$ cat src/rtl/rf_wb_arbiter_if.sv
// Bundles the WB, LU, decode and register-file write signals around rf_wb_arbiter.
// The slave modport is the arbiter's view and the master modport is the surrounding pipeline's view.
interface rf_wb_arbiter_if;
  logic        pipe_we;
  logic [4:0]  pipe_rd;
  logic [31:0] pipe_data;
  logic        lu_issue;
  logic [4:0]  lu_issue_rd;
  logic        lu_valid;
  logic [4:0]  lu_rd;
  logic [31:0] lu_data;
  logic        lu_ready;
  logic [4:0]  dec_rs1;
  logic [4:0]  dec_rs2;
  logic [4:0]  dec_rd;
  logic        hazard_stall;
  logic        wb_stall;
  logic        rf_we;
  logic [4:0]  rf_waddr;
  logic [31:0] rf_wdata;

  modport slave (
    input  pipe_we, pipe_rd, pipe_data,
    input  lu_issue, lu_issue_rd, lu_valid, lu_rd, lu_data,
    input  dec_rs1, dec_rs2, dec_rd,
    output lu_ready, hazard_stall, wb_stall,
    output rf_we, rf_waddr, rf_wdata
  );

  modport master (
    output pipe_we, pipe_rd, pipe_data,
    output lu_issue, lu_issue_rd, lu_valid, lu_rd, lu_data,
    output dec_rs1, dec_rs2, dec_rd,
    input  lu_ready, hazard_stall, wb_stall,
    input  rf_we, rf_waddr, rf_wdata
  );
endinterface

$ cat src/rtl/rf_wb_arbiter.sv
// Arbitrates the single register-file write port between WB and a buffered long-latency unit result.
// It also tracks outstanding LU destinations for decode. Define RF_WB_SAME_CYCLE_CLEAR_EN to release decode in the retire cycle.
module rf_wb_arbiter #(
  parameter int MAX_WAIT = 4
) (
  input  logic clk,
  input  logic rst_n,
  rf_wb_arbiter_if.slave bus
);

  localparam logic [3:0] MAX_WAIT_C = 4'(MAX_WAIT);

  logic        r_hold_valid;
  logic [4:0]  r_hold_rd;
  logic [31:0] r_hold_data;
  logic [3:0]  r_wait_cnt;
  logic [31:0] r_busy;

  logic        w_force;
  logic        w_hold_grant;
  logic        w_pipe_wr;
  logic [31:0] w_busy_nxt;
  logic [31:0] w_busy_vis;

  function automatic logic hit(input logic [4:0] r, input logic [31:0] b);
    return (r != 5'd0) && b[r];
  endfunction

  assign w_force      = r_hold_valid && (r_wait_cnt == MAX_WAIT_C);
  assign w_pipe_wr    = bus.pipe_we && (bus.pipe_rd != 5'd0);
  assign w_hold_grant = r_hold_valid && (w_force || !w_pipe_wr);

  assign bus.lu_ready = !r_hold_valid;
  assign bus.wb_stall = w_force && w_pipe_wr;

  // A granted x0 result still uses the write slot, but never writes the register file.
  always_comb begin
    if (w_hold_grant) begin
      bus.rf_we    = (r_hold_rd != 5'd0);
      bus.rf_waddr = r_hold_rd;
      bus.rf_wdata = r_hold_data;
    end else begin
      bus.rf_we    = w_pipe_wr;
      bus.rf_waddr = bus.pipe_rd;
      bus.rf_wdata = bus.pipe_data;
    end
  end

  // A new issue to the register that is retiring in this cycle keeps its busy bit set.
  always_comb begin
    w_busy_nxt = r_busy;
    if (w_hold_grant)
      w_busy_nxt[r_hold_rd] = 1'b0;
    if (bus.lu_issue && (bus.lu_issue_rd != 5'd0))
      w_busy_nxt[bus.lu_issue_rd] = 1'b1;
    w_busy_nxt[0] = 1'b0;
  end

  always_comb begin
    w_busy_vis = r_busy;
`ifdef RF_WB_SAME_CYCLE_CLEAR_EN
    // The register file writes on negedge, so decode can read the retiring value at the next posedge.
    if (w_hold_grant)
      w_busy_vis[r_hold_rd] = 1'b0;
`endif
  end

  assign bus.hazard_stall = hit(bus.dec_rs1, w_busy_vis) |
                            hit(bus.dec_rs2, w_busy_vis) |
                            hit(bus.dec_rd,  w_busy_vis);

  always_ff @(posedge clk or negedge rst_n) begin
    if (!rst_n) begin
      r_hold_valid <= 1'b0;
      r_hold_rd    <= 5'd0;
      r_hold_data  <= 32'd0;
      r_wait_cnt   <= 4'd0;
      r_busy       <= 32'd0;
    end else begin
      r_busy <= w_busy_nxt;
      if (w_hold_grant)
        r_hold_valid <= 1'b0;
      else if (!r_hold_valid && bus.lu_valid) begin
        r_hold_valid <= 1'b1;
        r_hold_rd    <= bus.lu_rd;
        r_hold_data  <= bus.lu_data;
      end
      if (!r_hold_valid || w_hold_grant)
        r_wait_cnt <= 4'd0;
      else if (r_wait_cnt != MAX_WAIT_C)
        r_wait_cnt <= r_wait_cnt + 4'd1;
    end
  end

endmodule

$ cat src/flat_wrapper.sv
// flat-port wrapper written by rule: the top's interface ports become plain ports
module rf_wb_arbiter_flat 
#(
  parameter int MAX_WAIT = 4
)
  (clk, rst_n, bus_pipe_we, bus_pipe_rd, bus_pipe_data, bus_lu_issue, bus_lu_issue_rd, bus_lu_valid, bus_lu_rd, bus_lu_data, bus_dec_rs1, bus_dec_rs2, bus_dec_rd, bus_lu_ready, bus_hazard_stall, bus_wb_stall, bus_rf_we, bus_rf_waddr, bus_rf_wdata);
  rf_wb_arbiter_if bus_i ();
  input  logic clk;
  input  logic rst_n;
  input wire logic [$bits(bus_i.pipe_we)-1:0] bus_pipe_we;
  input wire logic [$bits(bus_i.pipe_rd)-1:0] bus_pipe_rd;
  input wire logic [$bits(bus_i.pipe_data)-1:0] bus_pipe_data;
  input wire logic [$bits(bus_i.lu_issue)-1:0] bus_lu_issue;
  input wire logic [$bits(bus_i.lu_issue_rd)-1:0] bus_lu_issue_rd;
  input wire logic [$bits(bus_i.lu_valid)-1:0] bus_lu_valid;
  input wire logic [$bits(bus_i.lu_rd)-1:0] bus_lu_rd;
  input wire logic [$bits(bus_i.lu_data)-1:0] bus_lu_data;
  input wire logic [$bits(bus_i.dec_rs1)-1:0] bus_dec_rs1;
  input wire logic [$bits(bus_i.dec_rs2)-1:0] bus_dec_rs2;
  input wire logic [$bits(bus_i.dec_rd)-1:0] bus_dec_rd;
  output wire logic [$bits(bus_i.lu_ready)-1:0] bus_lu_ready;
  output wire logic [$bits(bus_i.hazard_stall)-1:0] bus_hazard_stall;
  output wire logic [$bits(bus_i.wb_stall)-1:0] bus_wb_stall;
  output wire logic [$bits(bus_i.rf_we)-1:0] bus_rf_we;
  output wire logic [$bits(bus_i.rf_waddr)-1:0] bus_rf_waddr;
  output wire logic [$bits(bus_i.rf_wdata)-1:0] bus_rf_wdata;
  assign bus_i.pipe_we = bus_pipe_we;
  assign bus_i.pipe_rd = bus_pipe_rd;
  assign bus_i.pipe_data = bus_pipe_data;
  assign bus_i.lu_issue = bus_lu_issue;
  assign bus_i.lu_issue_rd = bus_lu_issue_rd;
  assign bus_i.lu_valid = bus_lu_valid;
  assign bus_i.lu_rd = bus_lu_rd;
  assign bus_i.lu_data = bus_lu_data;
  assign bus_i.dec_rs1 = bus_dec_rs1;
  assign bus_i.dec_rs2 = bus_dec_rs2;
  assign bus_i.dec_rd = bus_dec_rd;
  assign bus_lu_ready = bus_i.lu_ready;
  assign bus_hazard_stall = bus_i.hazard_stall;
  assign bus_wb_stall = bus_i.wb_stall;
  assign bus_rf_we = bus_i.rf_we;
  assign bus_rf_waddr = bus_i.rf_waddr;
  assign bus_rf_wdata = bus_i.rf_wdata;
  rf_wb_arbiter #(.MAX_WAIT(MAX_WAIT)) u_core (.clk(clk), .rst_n(rst_n), .bus(bus_i));
endmodule
$ cat config.mk
export PLATFORM = ihp-sg13g2
export DESIGN_NAME = rf_wb_arbiter_flat
export DESIGN_NICKNAME = d
export VERILOG_FILES = /design/src/rtl/rf_wb_arbiter_if.sv /design/src/rtl/rf_wb_arbiter.sv /design/src/flat_wrapper.sv
export SDC_FILE = /design/constraint.sdc
export NUM_CORES = 1
export LEC_CHECK = 0
export BUFFER_PORTS_ARGS = -buffer_cell sg13g2_buf_2
export CORE_ASPECT_RATIO = 0.6
export CORE_MARGIN = 24
export CORE_UTILIZATION = 30
export CTS_CLUSTER_SIZE = 5
export DETAILED_ROUTE_END_ITERATION = 10
export PLACE_DENSITY = 0.47
export SLEW_MARGIN = 20
export SYNTH_ARGS = -nofsm -noshare
export SYNTH_HDL_FRONTEND = slang
export SYNTH_SLANG_ARGS = --single-unit
$ cat constraint.sdc
create_clock -name clk -period 1.6 [get_ports clk]
set_input_delay 0.32 -clock clk [delete_from_list [all_inputs] [get_ports clk]]
set_output_delay 0.32 -clock clk [all_outputs]
set_load 0.02 [all_outputs]
==> impl_metrics.py, run 1 <==
metrics = {
    "setup_path": {
        "r2r-start": "u_core.r_wait_cnt[2]$_DFF_PN0_",
        "required_ns": 1.28,
        "cp-start-kind": "input port",
        "worstReg2RegEnd": "u_core.r_busy[5]$_DFF_PN0_",
        "setup.worst_path.class": "in2out",
        "startpoint": "bus_dec_rd[2]",
        "rr_worst_depth": 8,
        "cp.arrival_ns": 1.34,
        "critPathCaptureType": "primary output",
        "r2r_slack_ns": 0.32,
        "path_max_fanout": 7,
        "setup.worst_path.end": "bus_hazard_stall",
    },
    "clock_network": {
        "tritoncts": "built",
        "cts-buffers-inserted": 17,
        "clk_pin_slew_ns": 0.03,
        "root_buffer": "buf_8",
        "cts_buffer_depth": 2,
        "cts_max_level": 4,
        "clock_sinks": 73,
        "clkLatencyLatePin_ns": 0.30,
    },
    "synth": {
        "ys_ff_latch": 73,
        "synth_top_area_share": 0.466,
        "netlist_instances": 386,
        "synthFlopType": "dfrbpq_1",
        "netlist_top_cells_area": "dfrbpq_1 47%, mux2_1 18%, mux4_1 8.9%, o21ai_1 8.3%, buf_1 2.0%",
        "synth_cell_type_count": 30,
        "synth_top_area_cell": "dfrbpq_1",
        "synth_nets": 485,
        "yosys_warnings": 1,
        "syn_area_um2": 7670,
        "syn_avg_cell_area_um2": 19.9,
        "ys_seq_area_frac": 0.466,
    },
    "die": {
        "core_um2": 24900,
        "die_y_um": 172,
        "fp-row-count": 32,
        "initial_core_util": 0.308,
        "dieArea_um2": 43700,
        "nWellTaps": 0,
        "die_w_um": 254,
        "io_pins": 140,
    },
    "sta": {
        "period_share": 1.04,
        "slew_viol_final": 0,
        "timing.fmax_ghz": 0.601,
        "setup_viol": 38,
        "fin_skew_ns": 0.00833,
        "setup_ws_ns": -0.0626,
        "hold_viol": 0,
        "rsz0062_at_grt": "yes",
        "finalWorstPathRequiredPeriod_ns": 1.66,
        "max_slew_margin": 0.874,
        "fanout_violations": 1,
        "tightest_slew_ns": 0.317,
    },
    "detailed_routing": {
        "avgRoutedWirePerCell_um": 36.0,
        "drtAntennaViolNets": 0,
        "vias": 3619,
        "finalWirelength_um": 21000,
        "avgViaCountPerCell": 6.20,
        "post-route-drc-count": 0,
        "drt_iter0_drc": 151,
        "drtPass1Iterations": 4,
    },
    "flow_run": {
        "maxCapViolations": 0,
    },
    "outcome": {
        "outcome": "finished, violations left",
        "violations": "max-fanout violations, negative setup slack",
    },
    "global_route": {
        "grt_overflow": 0,
        "antenna_found_initial": 0,
        "grt_max_degree": 17,
        "grt_pass1_vias": 4000,
        "grt_pass1_wl_um": 30600,
        "grtUsageTotal": 0.0644,
    },
    "pwr": {
        "power.leakage_uw": 0.992,
        "ir_worst_vdd_uv": 6630,
        "power.density_nw_per_um2": 678,
    },
    "layout": {
        "finalNetCount": 678,
        "syn2layout_area_growth_pct": 35.3,
        "final_core_util": 0.417,
        "antenna_cells": 0,
        "drive_gt1_frac": 0.337,
    },
    "place": {
        "portBuffers": 139,
        "gp_congestion": 0.536,
        "hpwl_um": 17300,
        "pre_cts_ws_ns": -0.0845,
    },
    "worst_hold_path": {
        "min_path_type": "in2reg",
    },
}
==> timing repair <==
action	CTS	global route
hold buffers	0	0
resized for setup	29	7
setup buffers	7	1
endpoints found under the setup margin	38	39
pin swaps	6	3
==> registers in the layout, indices dropped and copies added, names as in the netlist <==
signal	flops
u_core.r_busy	31
u_core.r_hold_rd	5
u_core.r_hold_valid	1
u_core.r_hold_data	32
u_core.r_wait_cnt	4
==> stage by stage <==
stage	power [µW]	std cells	TNS, ns	hold slack (ns)	cell area [µm²]
after global placement	4800	552	-0.650	0.303	9220
after floorplan	4200	386	0	0.282	7670
after global routing	7310	584	-5.67	0.181	10400
after CTS	7050	583	-2.50	0.188	10300
final	7030	584	-1.31	0.210	10400
after detailed placement	4800	552	-0.694	0.306	9220
==> cell usage in the layout (no fill, tap or decap), types with 11 or more instances in the layout <==
master and count:
buf_8 19, buf_16 18, o21ai_1 70, buf_1 44, buf_2 137, dfrbpq_1 62, nand2b_1 13, nor2b_1 14
mux2_1 76, dfrbpq_2 11, nand3_1 16, mux4_1 18, nand2_1 13, inv_1 15
==> area by class of cell <==
type	count	area, µm²
sequential	73	3600
clock inverter	7	38.1
multi-input combinational	273	3800
inverter	8	43.5
timing repair buffer	206	2150
clock buffer	17	749
fill	1513	14500
==> worst min-delay path by stage <==
stage	from	cells after the start	end	slack, ns
detailed placement	u_core.r_wait_cnt[0]$_DFF_PN0_	1	u_core.r_wait_cnt[0]$_DFF_PN0_	0.31
CTS	bus_lu_data[23]	2	u_core.r_hold_data[23]$_DFFE_PN0P_	0.19
global placement	u_core.r_wait_cnt[0]$_DFF_PN0_	1	u_core.r_wait_cnt[0]$_DFF_PN0_	0.30
global route	bus_lu_data[30]	2	u_core.r_hold_data[30]$_DFFE_PN0P_	0.18
finish	bus_lu_data[25]	2	u_core.r_hold_data[25]$_DFFE_PN0P_	0.21
floorplan	u_core.r_wait_cnt[0]$_DFF_PN0_	1	u_core.r_wait_cnt[0]$_DFF_PN0_	0.28
==> cells by family (layout without fill, tap and decap cells) <==
kind of cell | count (synthesis) | count (layout) | share of synthesized area
buffers and inverters | 40 | 238 | 0.0419
XOR/XNOR | 3 | 3 | 0.00568
AO/OA/AOI/OAI | 84 | 84 | 0.105
AND/OR/NAND/NOR | 92 | 92 | 0.112
flip-flops | 73 | 73 | 0.466
multiplexers | 94 | 94 | 0.269
==> worst max-delay path: stages <==
cell and delay [ns]:
buf_2 0.12, buf_2 0.13, mux4_1 0.24, nand3b_1 0.06, nand3_1 0.11, nor4_2 0.17, o21ai_1 0.07, buf_2 0.11
==> Yosys cell counts, drive strengths merged, types with 4 or more instances <==
library cell	count
mux2	76
dfrbpq	73
o21ai	70
buf	32
mux4	18
nand3	16
nor2b	15
nand2b	14
nand2	13
nand4	10
nor2	10
inv	8
a21o	4
a221oi	4
nand3b	4
==> where the power goes <==
group / switching, µW / internal [µW]
Clock: 628 / 1510
Sequential: 355 / 3130
Combinational: 618 / 796
Total: 1600 / 5430
==> layer usage <==
metal	routed length, µm	track usage	vias to the layer above
Metal1	-	-	1889
Metal2	11100	0.153	1696
Metal3	9600	0.108	34
Metal4	335	0.00225	0
Metal5	0	0	-
No activity file was read; power rests on OpenSTA's default activity.
==> run 2: changes to the inputs <==
CORE_MARGIN = default   (was 24)
clock period = 1.82 ns   (was 1.6 ns; I/O delays follow)
==> run 2 against run 1 <==
The flow finishes with violations (max-fanout violations). Sequential power down 12%. Hold slack better by 0.047 ns. Clock-buffer cell count unchanged. Clock skew down 0.0042 ns. Die area down 12%. Critical path type is now reg2out. Largest cell class unchanged. Highest routed layer is now Metal5.
==> impl_metrics.py, run 2 (synthesis results as in run 1) <==
metrics = {
    "outcome": {
        "outcome": "finished, violations left",
        "violations": "max-fanout violations",
    },
    "layout": {
        "top_register": "u_core.r_hold_data",
        "final_common_cell": "buf_2",
        "largest_registers": "u_core.r_hold_data (32), u_core.r_busy (31), u_core.r_hold_rd (5)",
        "drive_gt1_frac": 0.307,
        "largest_reg_flops": 32,
        "mostFrequentLayoutCells": "143 x buf_2, 76 x mux2_1, 73 x dfrbpq_1",
        "final_core_util": 0.397,
        "antenna_cells": 0,
        "syn2layout_area_growth_pct": 29.1,
        "finalNetCount": 655,
    },
    "setup_path": {
        "required_ns": 1.46,
        "startpoint": "u_core.r_wait_cnt[2]$_DFF_PN0_",
        "setup.worst_path.class": "reg2out",
        "cp.arrival_ns": 1.38,
        "worstReg2RegEnd": "u_core.r_busy[17]$_DFF_PN0_",
        "r2r_slack_ns": 0.44,
        "r2r-start": "u_core.r_wait_cnt[2]$_DFF_PN0_",
        "rr_worst_depth": 9,
        "path_max_fanout": 5,
        "setup.worst_path.end": "bus_rf_waddr[2]",
        "critPathCaptureType": "primary output",
        "cp-start-kind": "register",
    },
    "die": {
        "core_um2": 24900,
        "nWellTaps": 0,
        "initial_core_util": 0.308,
        "dieArea_um2": 38300,
        "die_w_um": 241,
        "fp-row-count": 32,
        "io_pins": 140,
        "die_y_um": 159,
    },
    "global_route": {
        "grt_overflow": 0,
        "grt_pass1_vias": 3887,
        "grt_pass1_wl_um": 29200,
        "grtUsageTotal": 0.0683,
        "grt_max_degree": 17,
        "antenna_found_initial": 0,
    },
    "sta": {
        "period_share": 0.960,
        "finalWorstPathRequiredPeriod_ns": 1.75,
        "fin_skew_ns": 0.00410,
        "setup_ws_ns": 0.0732,
        "setup_viol": 0,
        "hold_viol": 0,
        "fanout_violations": 1,
        "slew_viol_final": 0,
        "finalSetupTns_ns": 0,
        "timing.fmax_ghz": 0.572,
        "max_slew_margin": 0.864,
        "rsz0062_at_grt": "yes",
        "tightest_slew_ns": 0.340,
    },
    "place": {
        "hpwl_um": 16200,
        "portBuffers": 139,
        "pre_cts_ws_ns": 0.0468,
        "gp_congestion": 0.557,
    },
    "detailed_routing": {
        "post-route-drc-count": 0,
        "avgRoutedWirePerCell_um": 35.2,
        "vias": 3559,
        "drt_iter0_drc": 166,
        "drtPass1Iterations": 5,
        "finalWirelength_um": 19800,
        "avgViaCountPerCell": 6.34,
        "drtAntennaViolNets": 0,
    },
    "flow_run": {
        "maxCapViolations": 0,
    },
    "clock_network": {
        "clk_pin_slew_ns": 0.03,
        "clkLatencyLatePin_ns": 0.29,
        "root_buffer": "buf_8",
        "cts-buffers-inserted": 17,
        "cts_buffer_depth": 2,
        "cts_max_level": 4,
        "clock_sinks": 73,
        "tritoncts": "built",
    },
    "worst_hold_path": {
        "min_path_type": "in2reg",
    },
    "pwr": {
        "power.density_nw_per_um2": 612,
        "ir_worst_vdd_uv": 8530,
        "power.leakage_uw": 1.01,
    },
}
==> run 2: worst max-delay path: stages, from the launching register on <==
cell and delay, ns:
dfrbpq_1 0.19, nor2b_2 0.10, a221oi_1 0.19, nor2_2 0.10
buf_1 0.08, buf_1 0.10, o21ai_1 0.18, buf_2 0.16
==> run 2: area by class of cell <==
cell class              count  area, µm²
fillers                  1532      15000
clock inverters             7       38.1
repair buffers            183       1700
clock buffers              17        749
inverters                   8       43.5
multi-input cells         273       3790
flip-flops and latches     73       3580
==> run 2: worst min path at each step <==
stage / cells past startpoint / startpoint / endpoint / slack (ns)
after floorplan: 1 / u_core.r_wait_cnt[0]$_DFF_PN0_ / u_core.r_wait_cnt[0]$_DFF_PN0_ / 0.28
after global placement: 1 / u_core.r_wait_cnt[0]$_DFF_PN0_ / u_core.r_wait_cnt[0]$_DFF_PN0_ / 0.30
after detailed placement: 1 / u_core.r_wait_cnt[0]$_DFF_PN0_ / u_core.r_wait_cnt[0]$_DFF_PN0_ / 0.31
after CTS: 2 / bus_lu_data[25] / u_core.r_hold_data[25]$_DFFE_PN0P_ / 0.23
after global routing: 2 / bus_lu_data[20] / u_core.r_hold_data[20]$_DFFE_PN0P_ / 0.24
final: 2 / bus_lu_rd[2] / u_core.r_hold_rd[2]$_DFFE_PN0P_ / 0.26
==> run 2: per-stage QoR <==
| stage | std cells | instance area (µm²) | hold slack (ns) | total power [µW] |
|---|---|---|---|---|
| floorplan | 386 | 7670 | 0.282 | 3690 |
| global placement | 535 | 9050 | 0.304 | 4170 |
| detailed placement | 535 | 9050 | 0.309 | 4170 |
| CTS | 559 | 9840 | 0.233 | 6080 |
| global route | 561 | 9900 | 0.235 | 6300 |
| finish | 561 | 9900 | 0.258 | 6050 |
==> run 2: routing by layer <==
| layer | track usage | wire [µm] | vias to the layer above |
|---|---|---|---|
| Metal1 | - | - | 1837 |
| Metal2 | 0.158 | 10300 | 1679 |
| Metal3 | 0.119 | 9270 | 39 |
| Metal4 | 0 | 127 | 4 |
| Metal5 | 0 | 5 | - |
==> run 2: timing repair <==
item | in CTS | in global routing
setup endpoints to repair | 15 | 16
hold buffers | 0 | 0
endpoints found under the hold margin | 0 | 0
setup buffers | 0 | 2
gates resized for setup | 2 | 5
pin swaps | 0 | 2
==> run 2: where the power goes <==
group,internal (µW),switching [µW]
registers,2740,310
logic,620,509
clock network,1320,553
==> run 3: changes to the inputs <==
ABC_AREA = 1   (was default)
CTS_CLUSTER_SIZE = default   (was 5)
PLACE_DENSITY = 0.46   (was 0.47)
==> run 3 against run 2 <==
The run still ends with max-fanout violations unresolved. Worst setup slack worse by 0.013 ns. Power grew 0.47%. Synthesized area is 7.2% higher. Sequential cell count stayed put. Critical endpoint is now bus_rf_wdata[10]. Largest cell class unchanged. Largest power group unchanged. Highest routed layer unchanged.
==> impl_metrics.py, run 3 <==
metrics = {
    "synth": {
        "netlist_instances": 565,
        "synth_cell_type_count": 23,
        "synthFlopType": "dfrbpq_1",
        "netlist_top_cells_area": "dfrbpq_1 44%, mux2_1 14%, nand3_1 11%, nand2_1 10%, o21ai_1 3.5%",
        "synth.most_common_cell": "nand2_1",
        "synth_top_area_cell": "dfrbpq_1",
        "syn_area_um2": 8220,
        "ys_ff_latch": 73,
        "ys_seq_area_frac": 0.435,
        "synth_top_area_share": 0.435,
        "syn_avg_cell_area_um2": 14.6,
        "yosys_warnings": 1,
        "synth_nets": 664,
        "synth_common_cells": "116 x nand2_1, 96 x nand3_1, 73 x dfrbpq_1, 64 x mux2_1, 53 x inv_1",
    },
    "detailed_routing": {
        "drtPass1Iterations": 4,
        "avgRoutedWirePerCell_um": 30.6,
        "drtAntennaViolNets": 0,
        "drt_iter0_drc": 185,
        "avgViaCountPerCell": 5.90,
        "post-route-drc-count": 0,
        "finalWirelength_um": 23300,
        "vias": 4508,
    },
    "sta": {
        "finalWorstPathRequiredPeriod_ns": 1.76,
        "setup_viol": 0,
        "fin_skew_ns": 0.00661,
        "setup_ws_ns": 0.0606,
        "rsz0062_at_grt": "yes",
        "max_slew_margin": 0.841,
        "period_share": 0.967,
        "tightest_slew_ns": 0.399,
        "fanout_violations": 1,
        "timing.fmax_ghz": 0.568,
        "hold_viol": 0,
        "slew_viol_final": 0,
    },
    "layout": {
        "drive_gt1_frac": 0.234,
        "final_cell_count_no_fill": 764,
        "largest_reg_flops": 32,
        "mostFrequentLayoutCells": "143 x buf_2, 116 x nand2_1, 96 x nand3_1",
        "syn2layout_area_growth_pct": 30.5,
        "antenna_cells": 0,
        "final_common_cell": "buf_2",
        "finalNetCount": 858,
        "largest_registers": "u_core.r_hold_data (32), u_core.r_busy (31), u_core.r_hold_rd (5)",
        "final_core_util": 0.403,
        "top_register": "u_core.r_hold_data",
    },
    "die": {
        "core_um2": 26600,
        "io_pins": 140,
        "dieArea_um2": 40600,
        "nWellTaps": 0,
        "fp-row-count": 33,
        "die_w_um": 249,
        "die_y_um": 163,
        "initial_core_util": 0.309,
    },
    "pwr": {
        "power.leakage_uw": 1.05,
        "power.density_nw_per_um2": 567,
        "ir_worst_vdd_uv": 5510,
    },
    "clock_network": {
        "clock_sinks": 73,
        "clkLatencyLatePin_ns": 0.30,
        "cts-buffers-inserted": 17,
        "root_buffer": "buf_8",
        "tritoncts": "built",
        "clk_pin_slew_ns": 0.03,
        "cts_buffer_depth": 2,
        "cts_max_level": 4,
    },
    "global_route": {
        "grt_pass1_wl_um": 35000,
        "grt_overflow": 0,
        "grt_max_degree": 17,
        "antenna_found_initial": 0,
        "grtUsageTotal": 0.0771,
        "grt_pass1_vias": 4901,
    },
    "setup_path": {
        "setup.worst_path.class": "reg2out",
        "r2r_slack_ns": 0.39,
        "critPathCaptureType": "primary output",
        "cp.arrival_ns": 1.40,
        "cp-start-kind": "register",
        "required_ns": 1.46,
        "path_max_fanout": 7,
    },
    "flow_run": {
        "maxCapViolations": 0,
    },
    "place": {
        "dp_cells": 734,
        "gp_congestion": 0.471,
        "hpwl_um": 19500,
        "portBuffers": 139,
        "pre_cts_ws_ns": 0.00430,
    },
    "outcome": {
        "outcome": "finished, violations left",
        "violations": "max-fanout violations",
    },
    "worst_hold_path": {
        "min_path_type": "in2reg",
    },
}
-- run 3: cell count changes after synthesis, sizes merged, moves of 5 or more --
cell / delta
nand2: +103
nand3: +80
inv: +45
o21ai: -38
nor2: +24
nor3: +21
mux4: -18
a21oi: +16
mux2: -12
nand4: -9
nor2b: -8
buf: -5
nand2b: -5
-- run 3: critical path, stage by stage (launching register included) --
cell and delay, ns:
dfrbpq_1 0.18, nor2_2 0.07, nand4_1 0.14, nor2b_2 0.13
nor2_2 0.09, buf_8 0.12, buf_1 0.10, mux2_1 0.16
buf_2 0.10
-- run 3: per-layer routing --
layer / wire [µm] / share of wire / global-route usage / up-vias
Metal1: - / - / - / 2340
Metal4: 151 / 0.0065 / 0.000110 / 2
Metal5: 62 / 0.0027 / 0.000769 / -
Metal2: 11800 / 0.51 / 0.175 / 2108
Metal3: 11300 / 0.49 / 0.136 / 58
-- run 3: final timing paths --
kind,startpoint,endpoint,cells past startpoint
setup reg to reg,u_core.r_wait_cnt[1]$_DFF_PN0_,u_core.r_busy[22]$_DFF_PN0_,9
max in group asynchronous,rst_n,u_core.r_hold_data[1]$_DFFE_PN0P_,3
hold reg to reg,u_core.r_wait_cnt[0]$_DFF_PN0_,u_core.r_wait_cnt[0]$_DFF_PN0_,1
min in group asynchronous,rst_n,u_core.r_hold_data[15]$_DFFE_PN0P_,1
hold / removal,bus_lu_rd[1],u_core.r_hold_rd[1]$_DFFE_PN0P_,3
setup / recovery,u_core.r_wait_cnt[1]$_DFF_PN0_,bus_rf_wdata[10],8
-- run 3: power by group --
part	internal (µW)	switching, µW	total [µW]
sequential	2710	229	2940
clock	1330	558	1880
combinational	575	685	1260
-- run 3: cell type report --
class	count	area, µm²
Sequential cell	73	3580
Fill cell	1702	15900
Inverter	53	288
Clock inverter	7	38.1
Clock buffer	17	749
Timing Repair Buffer	202	1960
Multi-Input combinational cell	412	4110
-- run 3: cells by family (layout without fill, tap and decap cells) --
kind of cell / count (synthesis) / in the layout / synth area share
buffers and inverters: 80 / 279 / 0.0653
XOR/XNOR: 1 / 1 / 0.00177
AND/OR/NAND/NOR: 290 / 290 / 0.291
flip-flops: 73 / 73 / 0.435
AO/OA/AOI/OAI: 57 / 57 / 0.0655
multiplexers: 64 / 64 / 0.141
-- run 3: through the flow --
stage                     TNS (ns)  hold slack [ns]  total power [µW]  cell area, µm²
after global routing         -1.79            0.217              6340           10700
after detailed placement         0            0.274              4150            9730
after floorplan                  0            0.258              3630            8220
final                            0            0.244              6080           10700
after global placement           0            0.269              4150            9730
after CTS                        0            0.226              6060           10600
-- run 3: repair_timing --
| item | 4_1_cts | 5_1_grt |
|---|---|---|
| cloned | 0 | 0 |
| hold buffers | 0 | 0 |
| gates resized for setup | 7 | 10 |
| endpoints found under the setup margin | 34 | 37 |
| hold endpoints to repair | 0 | 0 |
| pin swaps | 0 | 3 |
| setup buffers | 2 | 4 |
